## config.mk

```make
export PLATFORM = ihp-sg13g2
export DESIGN_NAME = inst_fetch_queue
export DESIGN_NICKNAME = d
export VERILOG_FILES = /design/src/rtl/inst_fetch_queue.sv
export SDC_FILE = /design/constraint.sdc
export NUM_CORES = 1
export LEC_CHECK = 0
export BUFFER_PORTS_ARGS = -buffer_cell sg13g2_buf_2
export CAP_MARGIN = 15
export CELL_PAD_IN_SITES_DETAIL_PLACEMENT = 1
export CELL_PAD_IN_SITES_GLOBAL_PLACEMENT = 1
export CORE_MARGIN = 24
export CORE_UTILIZATION = 35
export CTS_CLUSTER_SIZE = 7
export DETAILED_ROUTE_END_ITERATION = 10
export GPL_TIMING_DRIVEN = 0
export HOLD_SLACK_MARGIN = 0.03
export PLACE_DENSITY_LB_ADDON = 0.1
export SLEW_MARGIN = 10
export SYNTH_ARGS = -nofsm -noshare
export SYNTH_HDL_FRONTEND = slang
export SYNTH_SLANG_ARGS = --single-unit
export TNS_END_PERCENT = 50
```

## constraint.sdc

```tcl
create_clock -name clk -period 1.3 [get_ports clk]
set_input_delay 0 -clock clk [delete_from_list [all_inputs] [get_ports clk]]
set_output_delay 0 -clock clk [all_outputs]
set_load 0.02 [all_outputs]
```

## src/rtl/inst_fetch_queue.sv

```systemverilog
// Instruction-fetch initiator: issues word fetches to the MC and queues {inst, pc} pairs for decode.
// A redirect flushes the queue; a fetch already issued to the MC is squashed on return.
module inst_fetch_queue #(
   parameter int          QUEUE_LOG = 3,
   parameter logic [31:0] RESET_PC  = 32'h0
) (
   input  logic        clk,
   input  logic        rst_n,
   input  logic        rdy,
   output logic        inst_IF_req,
   output logic [31:0] inst_IF_addr,
   input  logic        inst_IF_flag,
   input  logic [31:0] inst_IF,
   input  logic        jump_flag,
   input  logic [31:0] jump_pc,
   input  logic        deq_ready,
   output logic        deq_valid,
   output logic [31:0] deq_inst,
   output logic [31:0] deq_pc,
   output logic        queue_full
);
   localparam int DEPTH = 1 << QUEUE_LOG;

   typedef enum logic [1:0] {IDLE, FETCH, DISCARD} state_t;

   state_t                state, state_nxt;
   logic [31:0]           pc, pc_nxt, addr_nxt, jump_tgt;
   logic                  req_nxt, push, pop, flush, room;
   logic [QUEUE_LOG-1:0]  head, tail;
   logic [QUEUE_LOG:0]    count;
   logic [31:0]           inst_mem [DEPTH];
   logic [31:0]           pc_mem   [DEPTH];

   assign jump_tgt   = {jump_pc[31:2], 2'b00};
   assign room       = count < (QUEUE_LOG+1)'(DEPTH);
   assign deq_valid  = count != '0;
   assign queue_full = count == (QUEUE_LOG+1)'(DEPTH);
   assign deq_inst   = inst_mem[head];
   assign deq_pc     = pc_mem[head];
   assign flush      = rdy & jump_flag;
   // A redirect wins over a same-cycle pop.
   assign pop        = rdy & deq_valid & deq_ready & ~jump_flag;

   always_comb begin
      state_nxt = state;
      pc_nxt    = pc;
      addr_nxt  = inst_IF_addr;
      req_nxt   = inst_IF_req;
      push      = 1'b0;
      if (rdy) begin
         case (state)
            IDLE: begin
               if (jump_flag) begin
                  pc_nxt = jump_tgt;
               end else if (room) begin
                  addr_nxt  = pc;
                  req_nxt   = 1'b1;
                  state_nxt = FETCH;
               end
            end
            FETCH: begin
               if (inst_IF_flag) begin
                  req_nxt   = 1'b0;
                  state_nxt = IDLE;
                  if (jump_flag) begin
                     pc_nxt = jump_tgt;
                  end else begin
                     push   = 1'b1;
                     pc_nxt = pc + 32'd4;
                  end
               end else if (jump_flag) begin
                  // MC cannot abort: keep requesting, drop the word when it lands.
                  pc_nxt    = jump_tgt;
                  state_nxt = DISCARD;
               end
            end
            DISCARD: begin
               if (jump_flag) pc_nxt = jump_tgt;
               if (inst_IF_flag) begin
                  req_nxt   = 1'b0;
                  state_nxt = IDLE;
               end
            end
            default: state_nxt = IDLE;
         endcase
      end
   end

   always_ff @(posedge clk or negedge rst_n) begin
      if (!rst_n) state <= IDLE;
      else        state <= state_nxt;
   end

   always_ff @(posedge clk or negedge rst_n) begin
      if (!rst_n) begin
         pc           <= RESET_PC;
         inst_IF_addr <= RESET_PC;
         inst_IF_req  <= 1'b0;
      end else begin
         pc           <= pc_nxt;
         inst_IF_addr <= addr_nxt;
         inst_IF_req  <= req_nxt;
      end
   end

   always_ff @(posedge clk or negedge rst_n) begin
      if (!rst_n) begin
         head  <= '0;
         tail  <= '0;
         count <= '0;
      end else if (flush) begin
         head  <= '0;
         tail  <= '0;
         count <= '0;
      end else begin
         if (push) tail <= tail + 1'b1;
         if (pop)  head <= head + 1'b1;
         count <= count + (QUEUE_LOG+1)'(push) - (QUEUE_LOG+1)'(pop);
      end
   end

   always_ff @(posedge clk) begin
      if (push) begin
         inst_mem[tail] <= inst_IF;
         pc_mem[tail]   <= inst_IF_addr;
      end
   end
endmodule

```

## ihp-sg13g2_excerpts/config.mk

```make
# From ihp-sg13g2/config.mk (excerpt)
# A value set with ?= is a default, which the design's own settings replace.
export DONT_USE_CELLS += \
sg13g2_lgcp_1 \
sg13g2_sighold \
sg13g2_slgcp_1 \
sg13g2_dfrbp_2
export MIN_ROUTING_LAYER    ?= Metal2
export MAX_ROUTING_LAYER    ?= Metal5
```

## ihp-sg13g2_excerpts/tech.lef

```lef
# From ihp-sg13g2/lef/sg13g2_tech.lef (excerpt)
LAYER Metal1
  TYPE ROUTING ;
  DIRECTION HORIZONTAL ;
  PITCH 0.42 ;
  WIDTH 0.16 ;
END Metal1
LAYER Metal2
  TYPE ROUTING ;
  DIRECTION VERTICAL ;
  PITCH 0.48 ;
  WIDTH 0.20 ;
END Metal2
LAYER Metal3
  TYPE ROUTING ;
  DIRECTION HORIZONTAL ;
  PITCH 0.42 ;
  WIDTH 0.20 ;
END Metal3
LAYER Metal4
  TYPE ROUTING ;
  DIRECTION VERTICAL ;
  PITCH 0.48 ;
  WIDTH 0.20 ;
END Metal4
LAYER Metal5
  TYPE ROUTING ;
  DIRECTION HORIZONTAL ;
  PITCH 0.42 ;
  WIDTH 0.20 ;
END Metal5
# From ihp-sg13g2/lef/sg13g2_stdcell.lef (excerpt)
SITE CoreSite
  CLASS CORE ;
  SIZE 0.48 BY 3.78 ;
END CoreSite
```

## ihp-sg13g2_excerpts/setRC.tcl

```tcl
# From ihp-sg13g2/setRC.tcl (excerpt)
# kohm/um and pF/um, for estimates until the routed wires are extracted.
set_layer_rc -layer Metal2 -resistance 2.53519E-03 -capacitance 1.69121E-04
set_layer_rc -layer Metal3 -resistance 1.54329E-03 -capacitance 1.82832E-04
set_layer_rc -layer Metal4 -resistance 6.31424E-04 -capacitance 1.66454E-04
set_layer_rc -layer Metal5 -resistance 6.84051E-04 -capacitance 8.57431E-05
set_wire_rc -signal -resistance 2.07259E-03 -capacitance 1.73072E-04
set_wire_rc -clock -resistance 2.48603E-03 -capacitance 1.44812E-04
```

## ihp-sg13g2_excerpts/cells.lib

```liberty
/* An excerpt, not the whole library; the values are those that the flow read. It holds, for a
   selection of cell families, the type with the most total area after synthesis of the first run.
   It also covers part of the worst setup path after layout of the first run. Delay tables are given
   for some arcs of that path. Further tables are examples, with their first few index points only.
   Everything else is left out. */
/* ihp-sg13g2/lib/sg13g2_stdcell_typ_1p20V_25C.lib */
library (sg13g2_stdcell_typ_1p20V_25C) {
  delay_model : table_lookup;
  capacitive_load_unit (1,pf);
  leakage_power_unit : "1pW";
  time_unit : "1ns";
  voltage_unit : "1V";
  input_threshold_pct_fall : 50;
  input_threshold_pct_rise : 50;
  nom_temperature : 25;
  nom_voltage : 1.2;
  output_threshold_pct_fall : 50;
  output_threshold_pct_rise : 50;
  slew_lower_threshold_pct_fall : 20;
  slew_lower_threshold_pct_rise : 20;
  slew_upper_threshold_pct_fall : 80;
  slew_upper_threshold_pct_rise : 80;
  operating_conditions (sg13g2_stdcell_typ_1p20V_25C) {
    process : 1;
    temperature : 25;
    voltage : 1.2;
  }
  lu_table_template (TIMING_DELAY_7x7ds1) {
    variable_1 : input_net_transition;
    variable_2 : total_output_net_capacitance;
  }
  power_lut_template (passive_POWER_7x1ds1) {
    variable_1 : input_transition_time;
  }
  cell (sg13g2_buf_1) {
    area : 7.2576;
    cell_leakage_power : 110.317;
    pin (X) {
      direction : "output";
      function : "A";
      max_capacitance : 0.3;
    }
    pin (A) {
      direction : "input";
      capacitance : 0.00226339;
    }
  }
  cell (sg13g2_buf_4) {
    area : 14.5152;
    pin (X) {
      direction : "output";
      function : "A";
      max_capacitance : 1.2;
      timing () {
        related_pin : "A";
        timing_sense : positive_unate;
        timing_type : combinational;
        cell_fall (TIMING_DELAY_7x7ds1) {
          index_1 ("0.0186, 0.0966, 0.174, 0.3294, 0.6408, 1.263, 2.5074");
          index_2 ("0.001, 0.0936, 0.156, 0.2592, 0.432, 0.72, 1.2");
          values ( \
            "0.0624446, 0.126646, 0.162059, 0.219971, 0.3164, 0.47678, 0.744084", \
            "0.0998451, 0.165055, 0.200625, 0.258456, 0.354944, 0.515315, 0.782426", \
            "0.124525, 0.191821, 0.227359, 0.285247, 0.381483, 0.541902, 0.809068", \
            "0.159644, 0.231784, 0.267445, 0.325087, 0.421314, 0.581694, 0.848629", \
            "0.206049, 0.287523, 0.324136, 0.381138, 0.476863, 0.636349, 0.903047", \
            "0.260422, 0.356317, 0.393672, 0.451581, 0.546171, 0.704788, 0.970741", \
            "0.316414, 0.433542, 0.476436, 0.536923, 0.632485, 0.792146, 1.05667" \
          );
        }
      }
    }
    pin (A) {
      direction : "input";
      capacitance : 0.00370215;
    }
  }
  cell (sg13g2_dfrbpq_1) {
    area : 48.9888;
    cell_leakage_power : 510.516;
    pin (Q) {
      direction : "output";
      function : "IQ";
      max_capacitance : 0.3;
    }
    pin (CLK) {
      direction : "input";
      capacitance : 0.00276968;
      internal_power () {
        rise_power (passive_POWER_7x1ds1) {
          index_1 ("0.0186, 0.0966, 0.174");
          values ( \
            "0.0110468, 0.0106605, 0.0106869" \
          );
        }
      }
    }
    pin (D) {
      direction : "input";
      capacitance : 0.00141962;
    }
    pin (RESET_B) {
      direction : "input";
      capacitance : 0.00508666;
    }
    ff (IQ,IQN) {
      clear : "RESET_B'";
      clocked_on : "CLK";
      next_state : "D";
    }
  }
  cell (sg13g2_mux2_1) {
    area : 18.144;
    cell_leakage_power : 246.339;
    pin (X) {
      direction : "output";
      function : "(!S*A0)+(S*A1)";
      max_capacitance : 0.3;
    }
    pin (A0) {
      direction : "input";
      capacitance : 0.00278055;
    }
    pin (A1) {
      direction : "input";
      capacitance : 0.00288461;
    }
    pin (S) {
      direction : "input";
      capacitance : 0.00505031;
    }
  }
  cell (sg13g2_nor3_2) {
    area : 16.3296;
    pin (Y) {
      direction : "output";
      function : "!(A+B+C)";
      max_capacitance : 0.6;
      timing () {
        related_pin : "B";
        timing_sense : negative_unate;
        timing_type : combinational;
        cell_rise (TIMING_DELAY_7x7ds1) {
          index_1 ("0.0186, 0.0966, 0.174, 0.3294, 0.6408, 1.263, 2.5074");
          index_2 ("0.001, 0.0468, 0.078, 0.1296, 0.216, 0.36, 0.6");
          values ( \
            "0.0646975, 0.269395, 0.406645, 0.633352, 1.01275, 1.64505, 2.69874", \
            "0.0892436, 0.298488, 0.43628, 0.663492, 1.04352, 1.67575, 2.72967", \
            "0.103805, 0.324675, 0.46273, 0.689967, 1.07028, 1.70316, 2.75697", \
            "0.121817, 0.374676, 0.516109, 0.744561, 1.12484, 1.75806, 2.81241", \
            "0.144463, 0.459076, 0.61494, 0.853322, 1.23753, 1.87139, 2.92623", \
            "0.178861, 0.584793, 0.771326, 1.04058, 1.44919, 2.09473, 3.1501", \
            "0.233236, 0.762208, 1.00207, 1.33103, 1.8054, 2.50736, 3.5984" \
          );
        }
      }
    }
    pin (A) {
      direction : "input";
      capacitance : 0.00575969;
    }
    pin (B) {
      direction : "input";
      capacitance : 0.0057518;
    }
    pin (C) {
      direction : "input";
      capacitance : 0.00557185;
    }
  }
  cell (sg13g2_o21ai_1) {
    area : 9.072;
    cell_leakage_power : 126.64;
    pin (Y) {
      direction : "output";
      function : "!((A1+A2)*B1)";
      max_capacitance : 0.3;
    }
    pin (A1) {
      direction : "input";
      capacitance : 0.00337155;
    }
    pin (A2) {
      direction : "input";
      capacitance : 0.0033406;
    }
    pin (B1) {
      direction : "input";
      capacitance : 0.00320963;
    }
  }
}
```

== Cells and area after synthesis of the first run, for the excerpt's cell types ==
{| class="wikitable"
|+ Cells by type
! cell type !! count !! area of all instances (um^2)
|-
| dfrbpq_1 || 589 || 28,854.4
|-
| mux2_1 || 603 || 10,940.8
|-
| buf_1 || 141 || 1,023.3
|-
| buf_4 || 31 || 450.0
|-
| o21ai_1 || 37 || 335.7
|-
| nor3_2 || 1 || 16.3
|-
| other types (27) || 464 || 8,461.9
|-
| all cells || 1,866 || 50,082.4
|}

== Worst setup path after layout of the first run, arc by arc ==
Extracted parasitics: loads include the wires, and delays are computed at the effective capacitance, not at the whole load.

* Path type: register -> register
* Clock arrival at the launching flip-flop: 0.3444 ns

{| class="wikitable"
|+ Arcs
! cell type !! arc !! edges !! wire delay to the input (ns) !! input slew (ns) !! load (pF) !! cell delay (ns) !! arrival at the output (ns)
|-
| dfrbpq_2 || CLK->Q || rise->fall || 0.0000 || 0.0236 || 0.0156 || 0.1890 || 0.5334
|-
| nand3b_1 || A_N->Y || fall->fall || 0.0003 || 0.0368 || 0.0048 || 0.1068 || 0.6405
|-
| buf_4 || A->X || fall->fall || 0.0000 || 0.0668 || 0.0266 || 0.1034 || 0.7440
|-
| buf_8 || A->X || fall->fall || 0.0000 || 0.0351 || 0.0155 || 0.0760 || 0.8200
|-
| nor2_2 || B->Y || fall->rise || 0.0004 || 0.0218 || 0.0184 || 0.0853 || 0.9057
|-
| nand2_2 || B->Y || rise->fall || 0.0004 || 0.1154 || 0.0192 || 0.1070 || 1.0131
|-
| buf_1 || A->X || fall->fall || 0.0003 || 0.0971 || 0.0070 || 0.1007 || 1.1140
|-
| nor3_2 || B->Y || fall->rise || 0.0001 || 0.0328 || 0.0051 || 0.0874 || 1.2015
|-
| buf_4 || A->X || rise->rise || 0.0000 || 0.0729 || 0.0266 || 0.1208 || 1.3224
|-
| buf_16 || A->X || rise->rise || 0.0005 || 0.0437 || 0.1572 || 0.0978 || 1.4208
|-
| buf_16 || A->X || rise->rise || 0.0028 || 0.0523 || 0.0431 || 0.0804 || 1.5040
|-
| buf_16 || A->X || rise->rise || 0.0009 || 0.0257 || 0.0857 || 0.0754 || 1.5802
|-
| mux2_1 || S->X || rise->fall || 0.0015 || 0.0342 || 0.0072 || 0.1634 || 1.7451
|}

* Arrival: 1.7452 ns
* Required time: 1.5239 ns
* Slack: -0.2213 ns

==> run summary, run 1 <==
H-tree levels - 4
Residual DRC count - 0
Vias - 17,600
# Taps - 0
Sequential standard cell area - 28,900 um2
Setup ws final - -0.221 ns
Fraction of the cycle the final worst path needs - 1.17
1st-iter DRT viols - 577
Synth Flop Type - dfrbpq_1
Diodes inserted - 0
XOR/XNOR Fraction of Synth Area - 0.00261
Total global routing overflow - 0
CTS tree - built
Die area - 182,000 um2
Worst skew pair latency - 0.35 ns
Die Wd - 426 um
Pint - 49.1 mW
Crit. End Element - flop
Final HPWL DP - 90,400 um
Largest net degree at the start of global routing - 17
Compound-Gate Fraction of Synth Area - 0.0176
Clock transition at path regs - 0.02 ns
Nets@finish - 3,027
Most frequent cells in the layout - dfrbpq_1 (585), mux2_1 (574), tiehi (512)
Buffers added on ports - 133
Vias in the first global route - 20,100
Initial core utilization - 0.354
Distinct cell type count after synthesis - 33
WP data arrival - 1.75 ns
Fill count - 8,099
RSZ-0062 raised after global routing - yes
Clk pwr share - 0.304
Area Overhead vs Synth - 41.7%
Hold WC Path Type - in -> reg
GRT Util Overall - 0.0871
Cell count after placement - 2,667
DRT Pass-1 Iters - 4
Cell family with the largest share of critical-path delay - buffers and inverters
Placer Congestion - 0.503
YS warnings - 1
Die height - 426 um
Worst Hold Slack - 0.156 ns
Top cells by area, synth - dfrbpq_1 (58%), mux2_1 (22%), mux4_1 (9.7%), buf_1 (2.0%), buf_8 (1.6%)
Critical path buffers and inverters - 7
Final ANT Viol Nets - 0
Final WL - 123,000 um
Logic pwr share - 0.214
Final Non-Filler Cells - 2,968
Final Max Tran Viols - 0
FMAX - 0.657 GHz
Max-fanout violation count - 1
NetSw - 12.6 mW
Post-Syn Instances - 1,866
CP cell instances - nand3b_1, buf_4, buf_8, nor2_2, nand2_2, buf_1, nor3_2, buf_4, buf_16, buf_16, buf_16, mux2_1
Share of cells above drive strength 1 - 0.210
Num CTS Buffers - 102
Mux share of post-synthesis cell area - 0.316
Critical Path RT - 1.52 ns
Final Hold Fails - 0
Simple-gate area share of the yosys netlist - 0.0368
Final total power - 61.7 mW
Seq/Total Area, Yosys - 0.576
Commonest non-fill, non-tap cell in the layout - dfrbpq_1
Pre-CTS WS - -1.43 ns
Pwr Density - 869 nW/um2
Fin crit period - 1.52 ns
Leading area contributor after synthesis - dfrbpq_1
Failing checks - fanout limit, setup timing
Slew of the pin with the lowest slew margin - 0.362 ns
Placeable core region - 142,000 um2
Reg2Reg Setup Slack - -0.22 ns
Worst vdd ir - 9870 uV
CTS max path bufs - 3
Synth Register Bits - 589
Status - finished with violations
Final setup fails - 589
Post-Syn Area - 50,100 um2
CTS Root Cell - buf_16
Post-Route Setup TNS - -86.05 ns
Cell Rows - 99
First-pass GRT wire length - 176,000 um
Slowest CP cell - dfrbpq_2
Clock skew - 0.0100 ns
CP Class - reg -> reg
Register share of total power - 0.483
Largest family of logic cells by synthesized area - multiplexers
Slew HR - 0.856
Final Util - 0.502
Placed cell area - 56,100 um2
WL/cell - 41.6 um
Cell mode on critical path - buf_16
Type of origin of the critical path - flop
Multi-input gate area - 18,900 um2
Slowest stage delay, CP - 0.19 ns
Leak pwr - 4930 nW
Cell area after layout - 71,000 um2
Vias/cell - 5.93
Worst-path fanout max - 8
Mapped Avg Cell Area - 26.8 um2
Boundary Pins - 169
Post-synth top area share - 0.576
Initial antenna violation count - 0
Sw frac - 0.205
Clk sinks - 589
Max_cap viols - 0
layout make-up:
cell class / count / share of cell area
clock inverters: 1 / 0.0000767
plain buffers: 201 / 0.0501
tie cells: 512 / 0.0523
multi-input cells: 1029 / 0.266
flip-flops and latches: 589 / 0.407
clock buffers: 114 / 0.0728
inverters: 23 / 0.00176
repair buffers: 499 / 0.150
path summary, 6_finish.rpt:
kind,start,to,cells past startpoint
min in group asynchronous,rst_n,inst_IF_addr[27]$_DFFE_PN0P_,2
worst max register to register,state[1]$_DFFE_PN0P_,inst_mem[4][22]$_DFFE_PP_,12
worst max-delay path,state[1]$_DFFE_PN0P_,inst_mem[4][22]$_DFFE_PP_,12
max in group asynchronous,rst_n,inst_IF_addr[10]$_DFFE_PN0P_,5
worst min register to register,pc[1]$_DFFE_PN0P_,pc[1]$_DFFE_PN0P_,1
worst min-delay path,inst_IF_flag,count[0]$_DFF_PN0_,6
worst min-delay path: stages:
cell,delay (ns)
buf_2,0.08
and2_1,0.08
buf_4,0.10
xnor2_1,0.07
a22oi_1,0.08
o21ai_1,0.06
state kept, by name, indices dropped and copies added, names as in the netlist:
name / count
inst_IF_req: 1
pc: 32
state: 2
inst_IF_addr: 32
head: 3
count: 4
inst_mem: 256
pc_mem: 256
tail: 3
routing by layer:
metal	routed length (um)	global-route usage	vias up
Metal2	66000	0.206	8384
Metal1	-	-	9119
Metal5	5	0	-
Metal4	863	0	2
Metal3	56700	0.147	106
synth_stat cells, types with 2 or more instances:
library cell  number
mux2_1           603
dfrbpq_1         589
buf_1            141
mux4_1           128
nand2_1           41
o21ai_1           37
buf_8             33
nand3_1           32
buf_4             31
nor2_1            30
a21oi_1           25
inv_1             23
nor3_1            21
buf_2             19
nand4_1           18
nand2b_1          15
a22oi_1           13
and2_1            11
a21o_1             7
nor4_1             7
a221oi_1           6
or4_1              5
xnor2_1            5
nand3b_1           4
nor2b_1            4
xor2_1             4
and3_1             3
and4_1             3
or2_1              3
nor4_2             2
timing repair:
| item | in CTS | in global routing |
|---|---|---|
| setup endpoints to repair | 642 | 639 |
| gates cloned | 0 | 0 |
| endpoints found under the hold margin | 294 | 0 |
| setup buffers | 107 | 43 |
| gates resized for setup | 598 | 147 |
| pin swaps | 10 | 21 |
| hold buffers | 66 | 0 |
power by group through the flow:
stage / registers [mW] / clock network [mW] / logic [mW]
3_3_place_gp: 29.9 / 0 / 10.4
3_5_place_dp: 30.0 / 0 / 11.0
5_1_grt: 30.0 / 19.7 / 14.2
2_1_floorplan: 29.8 / 0 / 7.09
6_report: 29.8 / 18.8 / 13.2
4_1_cts: 29.8 / 19.0 / 13.1
kinds of logic (layout without fill, tap and decap cells):
group                     after synthesis  in the layout
muxes                                 731            731
DFF                                   589            589
buffers and inverters                 247            838
and+or+nand+nor                       201            201
AOI/OAI and AO/OA                      88             88
xor gates and xnor gates                9              9
other                                   1            512
(Power assumes the default switching activity.)
==> inputs of run 2 (changes only) <==
--- a/config.mk
+++ b/config.mk
@@ -13,11 +13,10 @@
 export CORE_UTILIZATION = 35
 export CTS_CLUSTER_SIZE = 7
 export DETAILED_ROUTE_END_ITERATION = 10
-export GPL_TIMING_DRIVEN = 0
 export HOLD_SLACK_MARGIN = 0.03
 export PLACE_DENSITY_LB_ADDON = 0.1
 export SLEW_MARGIN = 10
 export SYNTH_ARGS = -nofsm -noshare
 export SYNTH_HDL_FRONTEND = slang
 export SYNTH_SLANG_ARGS = --single-unit
-export TNS_END_PERCENT = 50
+export TNS_END_PERCENT = 5
==> run 2 against run 1 <==
  * The run still ends with fanout limit, setup timing unresolved
  * Routed wire length is 16% lower
  * Design area decreased by 7.7%
  * Critical path depth fell by 3
  * Worst hold slack better by 0.063 ns
  * Cell count decreased by 4.6%
  * Global-route usage decreased by 1.4 points
  * Via count decreased by 5.1%
  * Non-clock buffer count shrank 138
  * Critical path type unchanged
  * Largest power group unchanged
==> run summary, run 2 (synthesis gave the netlist of run 1 again) <==
Final setup fails - 340 (-42%)
Initial antenna violation count - 0 (unchanged)
Final HPWL DP - 77,000 um (-15%)
Metal2 Use GR - 0.168 (-0.0383)
Final Hold Fails - 0 (unchanged)
GRT Metal4 Usage - 0.0000913 (+0.0000913)
Nets@finish - 2,889 (-4.6%)
Post-Route Setup TNS - -16.33 ns (+69.73 ns)
CTS max path bufs - 3 (unchanged)
Pint - 47.9 mW (-2.4%)
Max_cap viols - 0 (unchanged)
Worst vdd ir - 9800 uV (-0.71%)
# Taps - 0 (unchanged)
CP cell instances - nand3b_1, buf_4, nand2b_1, buf_8, nor4_2, buf_2, buf_8, buf_16, mux2_1
Max-fanout violation count - 1 (unchanged)
Slowest stage delay, CP - 0.19 ns (about the same)
Die area - 182,000 um2 (unchanged)
Worst-path fanout max - 8 (unchanged)
Worst skew pair latency - 0.35 ns (about the same)
Final ANT Viol Nets - 0 (unchanged)
Clk pwr share - 0.313 (+0.009)
WL/cell - 36.7 um (-12%)
Clock skew - 0.00730 ns (-0.00270 ns)
Slew HR - 0.898 (+0.0424)
Buffers added on ports - 166 (+25%)
Metal3 Usage GRT - 0.129 (-0.0184)
Vias/cell - 5.91 (-0.45%)
Placed cell area - 57,300 um2 (+2.1%)
Fraction of the cycle the final worst path needs - 1.09 (-0.0782)
Critical path buffers and inverters - 5 (-2)
Initial core utilization - 0.354 (unchanged)
Pwr Density - 912 nW/um2 (+5.0%)
Slew of the pin with the lowest slew margin - 0.255 ns (-0.106 ns)
Worst Hold Slack - 0.219 ns (+0.0629 ns)
Cell mode on critical path - buf_8
Cell family with the largest share of critical-path delay - buffers and inverters
Crit. End Element - flop
Die height - 426 um (unchanged)
Vias - 16,700 (-5.1%)
CTS tree - built
Status - finished with violations
Critical Path RT - 1.52 ns (about the same)
CTS Root Cell - buf_16
Type of origin of the critical path - flop
RSZ-0062 raised after global routing - yes
First-pass GRT wire length - 154,000 um (-13%)
Clk sinks - 589 (unchanged)
GRT Util Overall - 0.0734 (-0.0137)
Setup ws final - -0.120 ns (+0.102 ns)
Failing checks - fanout limit, setup timing
GR peak layer - Metal2
Placer Congestion - 0.506 (+0.56%)
DRT Pass-1 Iters - 4 (unchanged)
Vias in the first global route - 19,100 (-4.7%)
Leak pwr - 5130 nW (+4.1%)
CP Class - reg -> reg
Slowest CP cell - nor4_2
Sw frac - 0.199 (-0.00629)
Register share of total power - 0.502 (+0.019)
Cell area after layout - 65,500 um2 (-7.7%)
Leading registers by flop count - inst_mem: 256 flops, pc_mem: 256 flops
Boundary Pins - 169 (unchanged)
H-tree levels - 4 (unchanged)
Diodes inserted - 0 (unchanged)
1st-iter DRT viols - 577 (unchanged)
Final Util - 0.463 (-0.0387)
Clock transition at path regs - 0.02 ns (about the same)
Residual DRC count - 0 (unchanged)
Commonest non-fill, non-tap cell in the layout - mux2_1
Num CTS Buffers - 102 (unchanged)
Final WL - 104,000 um (-16%)
Area Overhead vs Synth - 30.8%
Share of cells above drive strength 1 - 0.183 (-0.0272)
Placeable core region - 142,000 um2 (unchanged)
FMAX - 0.704 GHz (+7.2%)
WP data arrival - 1.64 ns (-0.11 ns)
Total global routing overflow - 0 (unchanged)
Pre-CTS WS - -0.289 ns (+1.14 ns)
Die Wd - 426 um (unchanged)
Most frequent cells in the layout - mux2_1 (587), dfrbpq_1 (584), tiehi (512)
NetSw - 11.9 mW (-6.1%)
Final Max Tran Viols - 0 (unchanged)
Fin crit period - 1.42 ns (-0.102 ns)
Cell Rows - 99 (unchanged)
Largest net degree at the start of global routing - 17 (unchanged)
Logic pwr share - 0.185 (-0.029)
Hold WC Path Type - in -> reg
[run 2: cell count changes in the layout (fill, tap and decap cells not counted), sizes merged]
cell | before | now
buf | 748 | 609
dlygate4sd3 | 66 | 67
[run 2: area by class of cell]
cell class              instances  area [um2]
fillers                      8373       76000
clock buffers                 114        5170
multi-input cells            1029       18800
clock inverters                 1        5.44
tie cells                     512        3720
repair buffers                562        8820
flip-flops and latches        589       28900
inverters                      23         127
[run 2: power by group through the flow]
stage | logic, mW | clock network (mW) | registers (mW)
global route | 12.0 | 19.7 | 30.3
CTS | 11.1 | 19.0 | 30.0
floorplan | 7.09 | 0 | 29.8
global placement | 10.2 | 0 | 30.1
finish | 11.1 | 18.7 | 30.0
detailed placement | 10.3 | 0 | 30.2
[run 2: path summary, 6_finish.rpt]
path	startpoint	end	slack, ns	depth (start not counted)
setup / recovery	state[1]$_DFFE_PN0P_	inst_mem[0][23]$_DFFE_PP_	-0.12	9
hold / removal	jump_pc[13]	pc[13]$_DFFE_PN0P_	0.22	4
setup reg to reg	state[1]$_DFFE_PN0P_	inst_mem[0][23]$_DFFE_PP_	-0.12	9
hold reg to reg	pc[0]$_DFFE_PN0P_	pc[0]$_DFFE_PN0P_	0.27	1
max in group asynchronous	rst_n	inst_IF_addr[6]$_DFFE_PN0P_	0.36	5
min in group asynchronous	rst_n	tail[1]$_DFFE_PN0P_	0.33	2
[run 2: through the flow]
stage | std cells | total power, mW
5_1_grt | 2830 | 62.0
3_3_place_gp | 2618 | 40.3
2_1_floorplan | 2377 | 36.9
4_1_cts | 2810 | 60.1
3_5_place_dp | 2620 | 40.5
6_report | 2830 | 59.8
[run 2: per-layer routing]
metal	share of wire	routed length, um
Metal4	0.0046	481
Metal5	0	0
Metal3	0.48	49500
Metal2	0.52	53800
[run 2: worst register-to-register path: cells and delay by family (launching register included)]
family,cells,stage delay [ns]
mux,1,0.16
simple gates,3,0.43
flops,1,0.17
buf+inv,5,0.53
[run 2: what timing repair did]
action	CTS	global route
hold buffers	67	0
pin swaps	5	19
setup buffers	8	20
resized for setup	108	63
setup endpoints to repair	588	596
hold endpoints to repair	300	0
==> inputs of run 3 (changes only) <==
--- a/config.mk
+++ b/config.mk
@@ -5,6 +5,7 @@
 export SDC_FILE = /design/constraint.sdc
 export NUM_CORES = 1
 export LEC_CHECK = 0
+export ABC_AREA = 1
 export BUFFER_PORTS_ARGS = -buffer_cell sg13g2_buf_2
 export CAP_MARGIN = 15
 export CELL_PAD_IN_SITES_DETAIL_PLACEMENT = 1
==> run 3 against run 2 <==
  * The flow still finishes with violations (fanout limit, setup timing)
  * Largest power group unchanged
  * Design area grew 6.4%
  * Critical endpoint is now inst_mem[2][4]$_DFFE_PP_
  * Cell count increased by 45%
  * Critical path type unchanged
  * Clock power is essentially flat
  * Sequential share of layout area fell by 2.7 points
  * Global-route usage up 1.2 points
==> run summary, run 3 <==
Setup ws final - -0.274 ns (-0.154 ns)
Final Util - 0.483 (+0.0199)
Num CTS Buffers - 102 (unchanged)
Residual DRC count - 0 (unchanged)
Worst skew pair latency - 0.35 ns (about the same)
CP Class - reg -> reg
Leak pwr - 4860 nW (-5.3%)
Crit. End Element - flop
Placeable core region - 144,000 um2 (+2.0%)
RSZ-0062 raised after global routing - yes
GRT Util Overall - 0.0854 (+0.0120)
WL/cell - 30.1 um (-18%)
Sequential standard cell area - 28,900 um2 (about the same)
Buffers added on ports - 166 (unchanged)
FMAX - 0.635 GHz (-9.8%)
Worst reg2reg endpoint - inst_mem[2][4]$_DFFE_PP_
Status - finished with violations
Boundary Pins - 169 (unchanged)
Distinct cell type count after synthesis - 36 (+9.1%)
Failing checks - fanout limit, setup timing
Worst Hold Slack - 0.0944 ns (-0.125 ns)
Top cells by area, synth - dfrbpq_1 (56%), o21ai_1 (10%), nand2_1 (7.6%), a221oi_1 (2.8%), a21oi_1 (2.1%)
Reg2Reg Setup Slack - -0.27 ns (-0.15 ns)
Die Wd - 430 um (+0.96%)
Type of origin of the critical path - flop
Post-synth top cells - dfrbpq_1 (589), o21ai_1 (565), nand2_1 (537)
CTS tree - built
Post-Syn Area - 51,200 um2 (+2.2%)
WP data arrival - 1.78 ns (+0.14 ns)
Worst r2r src - state[1]$_DFFE_PN0P_
Diodes inserted - 0 (unchanged)
Cell Rows - 100 (+1.0%)
H-tree levels - 4 (unchanged)
Final Non-Filler Cells - 4,102 (+45%)
CTS Root Cell - buf_16
Total global routing overflow - 0 (unchanged)
Worst-path fanout max - 8 (unchanged)
Max-fanout violation count - 1 (unchanged)
Nets@finish - 4,161 (+44%)
Vias - 23,400 (+40%)
CTS max path bufs - 3 (unchanged)
Final HPWL DP - 93,100 um (+21%)
Vias in the first global route - 25,700 (+34%)
Final WL - 124,000 um (+19%)
Post-synth top area share - 0.564 (-0.0123)
1st-iter DRT viols - 1,137 (+97%)
Synth Register Bits - 589 (unchanged)
Largest net degree at the start of global routing - 17 (unchanged)
Vias/cell - 5.71 (-3.3%)
Area Overhead vs Synth - 36.2%
Final setup fails - 606 (+78%)
Die height - 430 um (+0.96%)
# Taps - 0 (unchanged)
Max_cap viols - 0 (unchanged)
Post-Syn Instances - 2,921 (+57%)
Clock transition at path regs - 0.02 ns (about the same)
Fin crit period - 1.57 ns (+0.154 ns)
DRT Pass-1 Iters - 5 (+1)
Clock skew - 0.00961 ns (+0.00231 ns)
Reg2reg path depth - 14 (+5)
Most frequent cells in the layout - dfrbpq_1 (585), o21ai_1 (565), tiehi (512)
Cell count after placement - 3,858 (+47%)
Clk sinks - 589 (unchanged)
Seq/Total Area, Yosys - 0.564 (-0.0123)
Hold Path Cell Cnt - 4 (unchanged)
Critical Path RT - 1.51 ns (about the same)
Pwr Density - 818 nW/um2 (-10%)
Synth Flop Type - dfrbpq_1
First-pass GRT wire length - 187,000 um (+22%)
Slew of the pin with the lowest slew margin - 0.322 ns (+0.0665 ns)
Hold Crit Start - jump_flag
Final ANT Viol Nets - 0 (unchanged)
Leading registers by flop count - inst_mem: 256 flops, pc_mem: 256 flops
Slew HR - 0.872 (-0.0265)
Placer Congestion - 0.484 (-4.4%)
Count leader, synth - dfrbpq_1
Leading area contributor after synthesis - dfrbpq_1
Hold EP - pc[2]$_DFFE_PN0P_
Initial core utilization - 0.354 (+0.000517)
Worst vdd ir - 25,800 uV (+160%)
YS warnings - 1 (unchanged)
Die area - 185,000 um2 (+1.9%)
Final Max Tran Viols - 0 (unchanged)
Fill count - 9,418 (+12%)
Initial antenna violation count - 1 (+1)
Hold WC Path Type - in -> reg
Fraction of the cycle the final worst path needs - 1.21 (+0.119)
Mapped Avg Cell Area - 17.5 um2 (-35%)
Commonest non-fill, non-tap cell in the layout - dfrbpq_1
Multi-input gate area - 18,400 um2 (-2.0%)
Final Hold Fails - 0 (unchanged)
Share of cells above drive strength 1 - 0.225 (+0.0417)
==> run 3: cell count changes after synthesis, sizes merged, moves of 34 or more <==
cell / previous run / this run
nand2b: 15 / 80
a22oi: 13 / 72
nand3: 32 / 66
nand2: 42 / 605
mux4: 128 / 0
a221oi: 6 / 98
o21ai: 37 / 565
a21oi: 25 / 166
nor2: 30 / 119
inv: 23 / 173
mux2: 603 / 50
==> run 3: per-stage QoR <==
stage / setup slack, ns / power, mW / TNS (ns) / cell area, um2
finish: -0.274 / 57.0 / -90.30 / 69700
global route: -0.406 / 59.3 / -174.85 / 69700
CTS: -0.259 / 57.3 / -92.82 / 68400
detailed placement: -0.470 / 37.2 / -88.80 / 59500
global placement: -0.233 / 37.0 / -63.88 / 59500
floorplan: -0.104 / 32.9 / -19.38 / 54900
==> run 3: cell families (layout without fill, tap and decap cells) <==
| kind of cell | count (synthesis) | in the layout | synth area share |
|---|---|---|---|
| AO/OA/AOI/OAI | 928 | 928 | 0.185 |
| other | 1 | 512 | 0.000142 |
| flip-flops | 589 | 589 | 0.564 |
| buffers and inverters | 417 | 1087 | 0.0859 |
| AND/OR/NAND/NOR | 931 | 931 | 0.146 |
| multiplexers | 50 | 50 | 0.0177 |
| XOR/XNOR | 5 | 5 | 0.00142 |
==> run 3: routing by layer <==
metal | track usage | wire length (um)
Metal5 | 0 | 0
Metal3 | 0.142 | 55500
Metal2 | 0.205 | 67000
Metal4 | 0.000225 | 1070
==> run 3: report_power, final <==
part	internal [mW]	switching [mW]	total, mW
Combinational	4.40	5.87	10.3
Sequential	27.2	0.855	28.0
Clock	12.7	6.04	18.7
==> run 3: layout make-up <==
cell class                      count  share of cell area
Clock buffer                      114              0.0742
Multi-Input combinational cell   1914               0.264
Sequential cell                   589               0.414
Timing Repair Buffer              799               0.180
Inverter                          173              0.0144
Clock inverter                      1           0.0000781
Tie cell                          512              0.0533
==> run 3: worst max path at each step <==
stage,from,to,slack (ns),cells after the start
floorplan,state[0]$_DFFE_PN0P_,pc_mem[3][0]$_DFFE_PP_,-0.10,15
global placement,state[1]$_DFFE_PN0P_,pc_mem[5][8]$_DFFE_PP_,-0.23,13
detailed placement,state[1]$_DFFE_PN0P_,pc_mem[0][30]$_DFFE_PP_,-0.47,14
CTS,head[0]$_DFFE_PN0P_,deq_pc[25],-0.26,8
global route,state[1]$_DFFE_PN0P_,inst_mem[2][14]$_DFFE_PP_,-0.41,14
finish,state[1]$_DFFE_PN0P_,inst_mem[2][4]$_DFFE_PP_,-0.27,14
==> run 3: repair_timing <==
action                                  CTS  global route
endpoints found under the setup margin  594           635
setup buffers                            40            24
hold endpoints to repair                297             0
pin swaps                                55            44
resized for setup                       286           145
hold buffers                             66             0
==> run 3: critical path: stages, from the launching register on <==
cell      delay (ns)
dfrbpq_2        0.19
inv_4           0.03
nand3_1         0.10
nor2_2          0.15
inv_8           0.04
nor2_2          0.08
inv_4           0.04
nor2_2          0.10
buf_2           0.11
nand3_1         0.11
buf_4           0.12
buf_16          0.08
buf_16          0.08
buf_16          0.08
o21ai_1         0.10
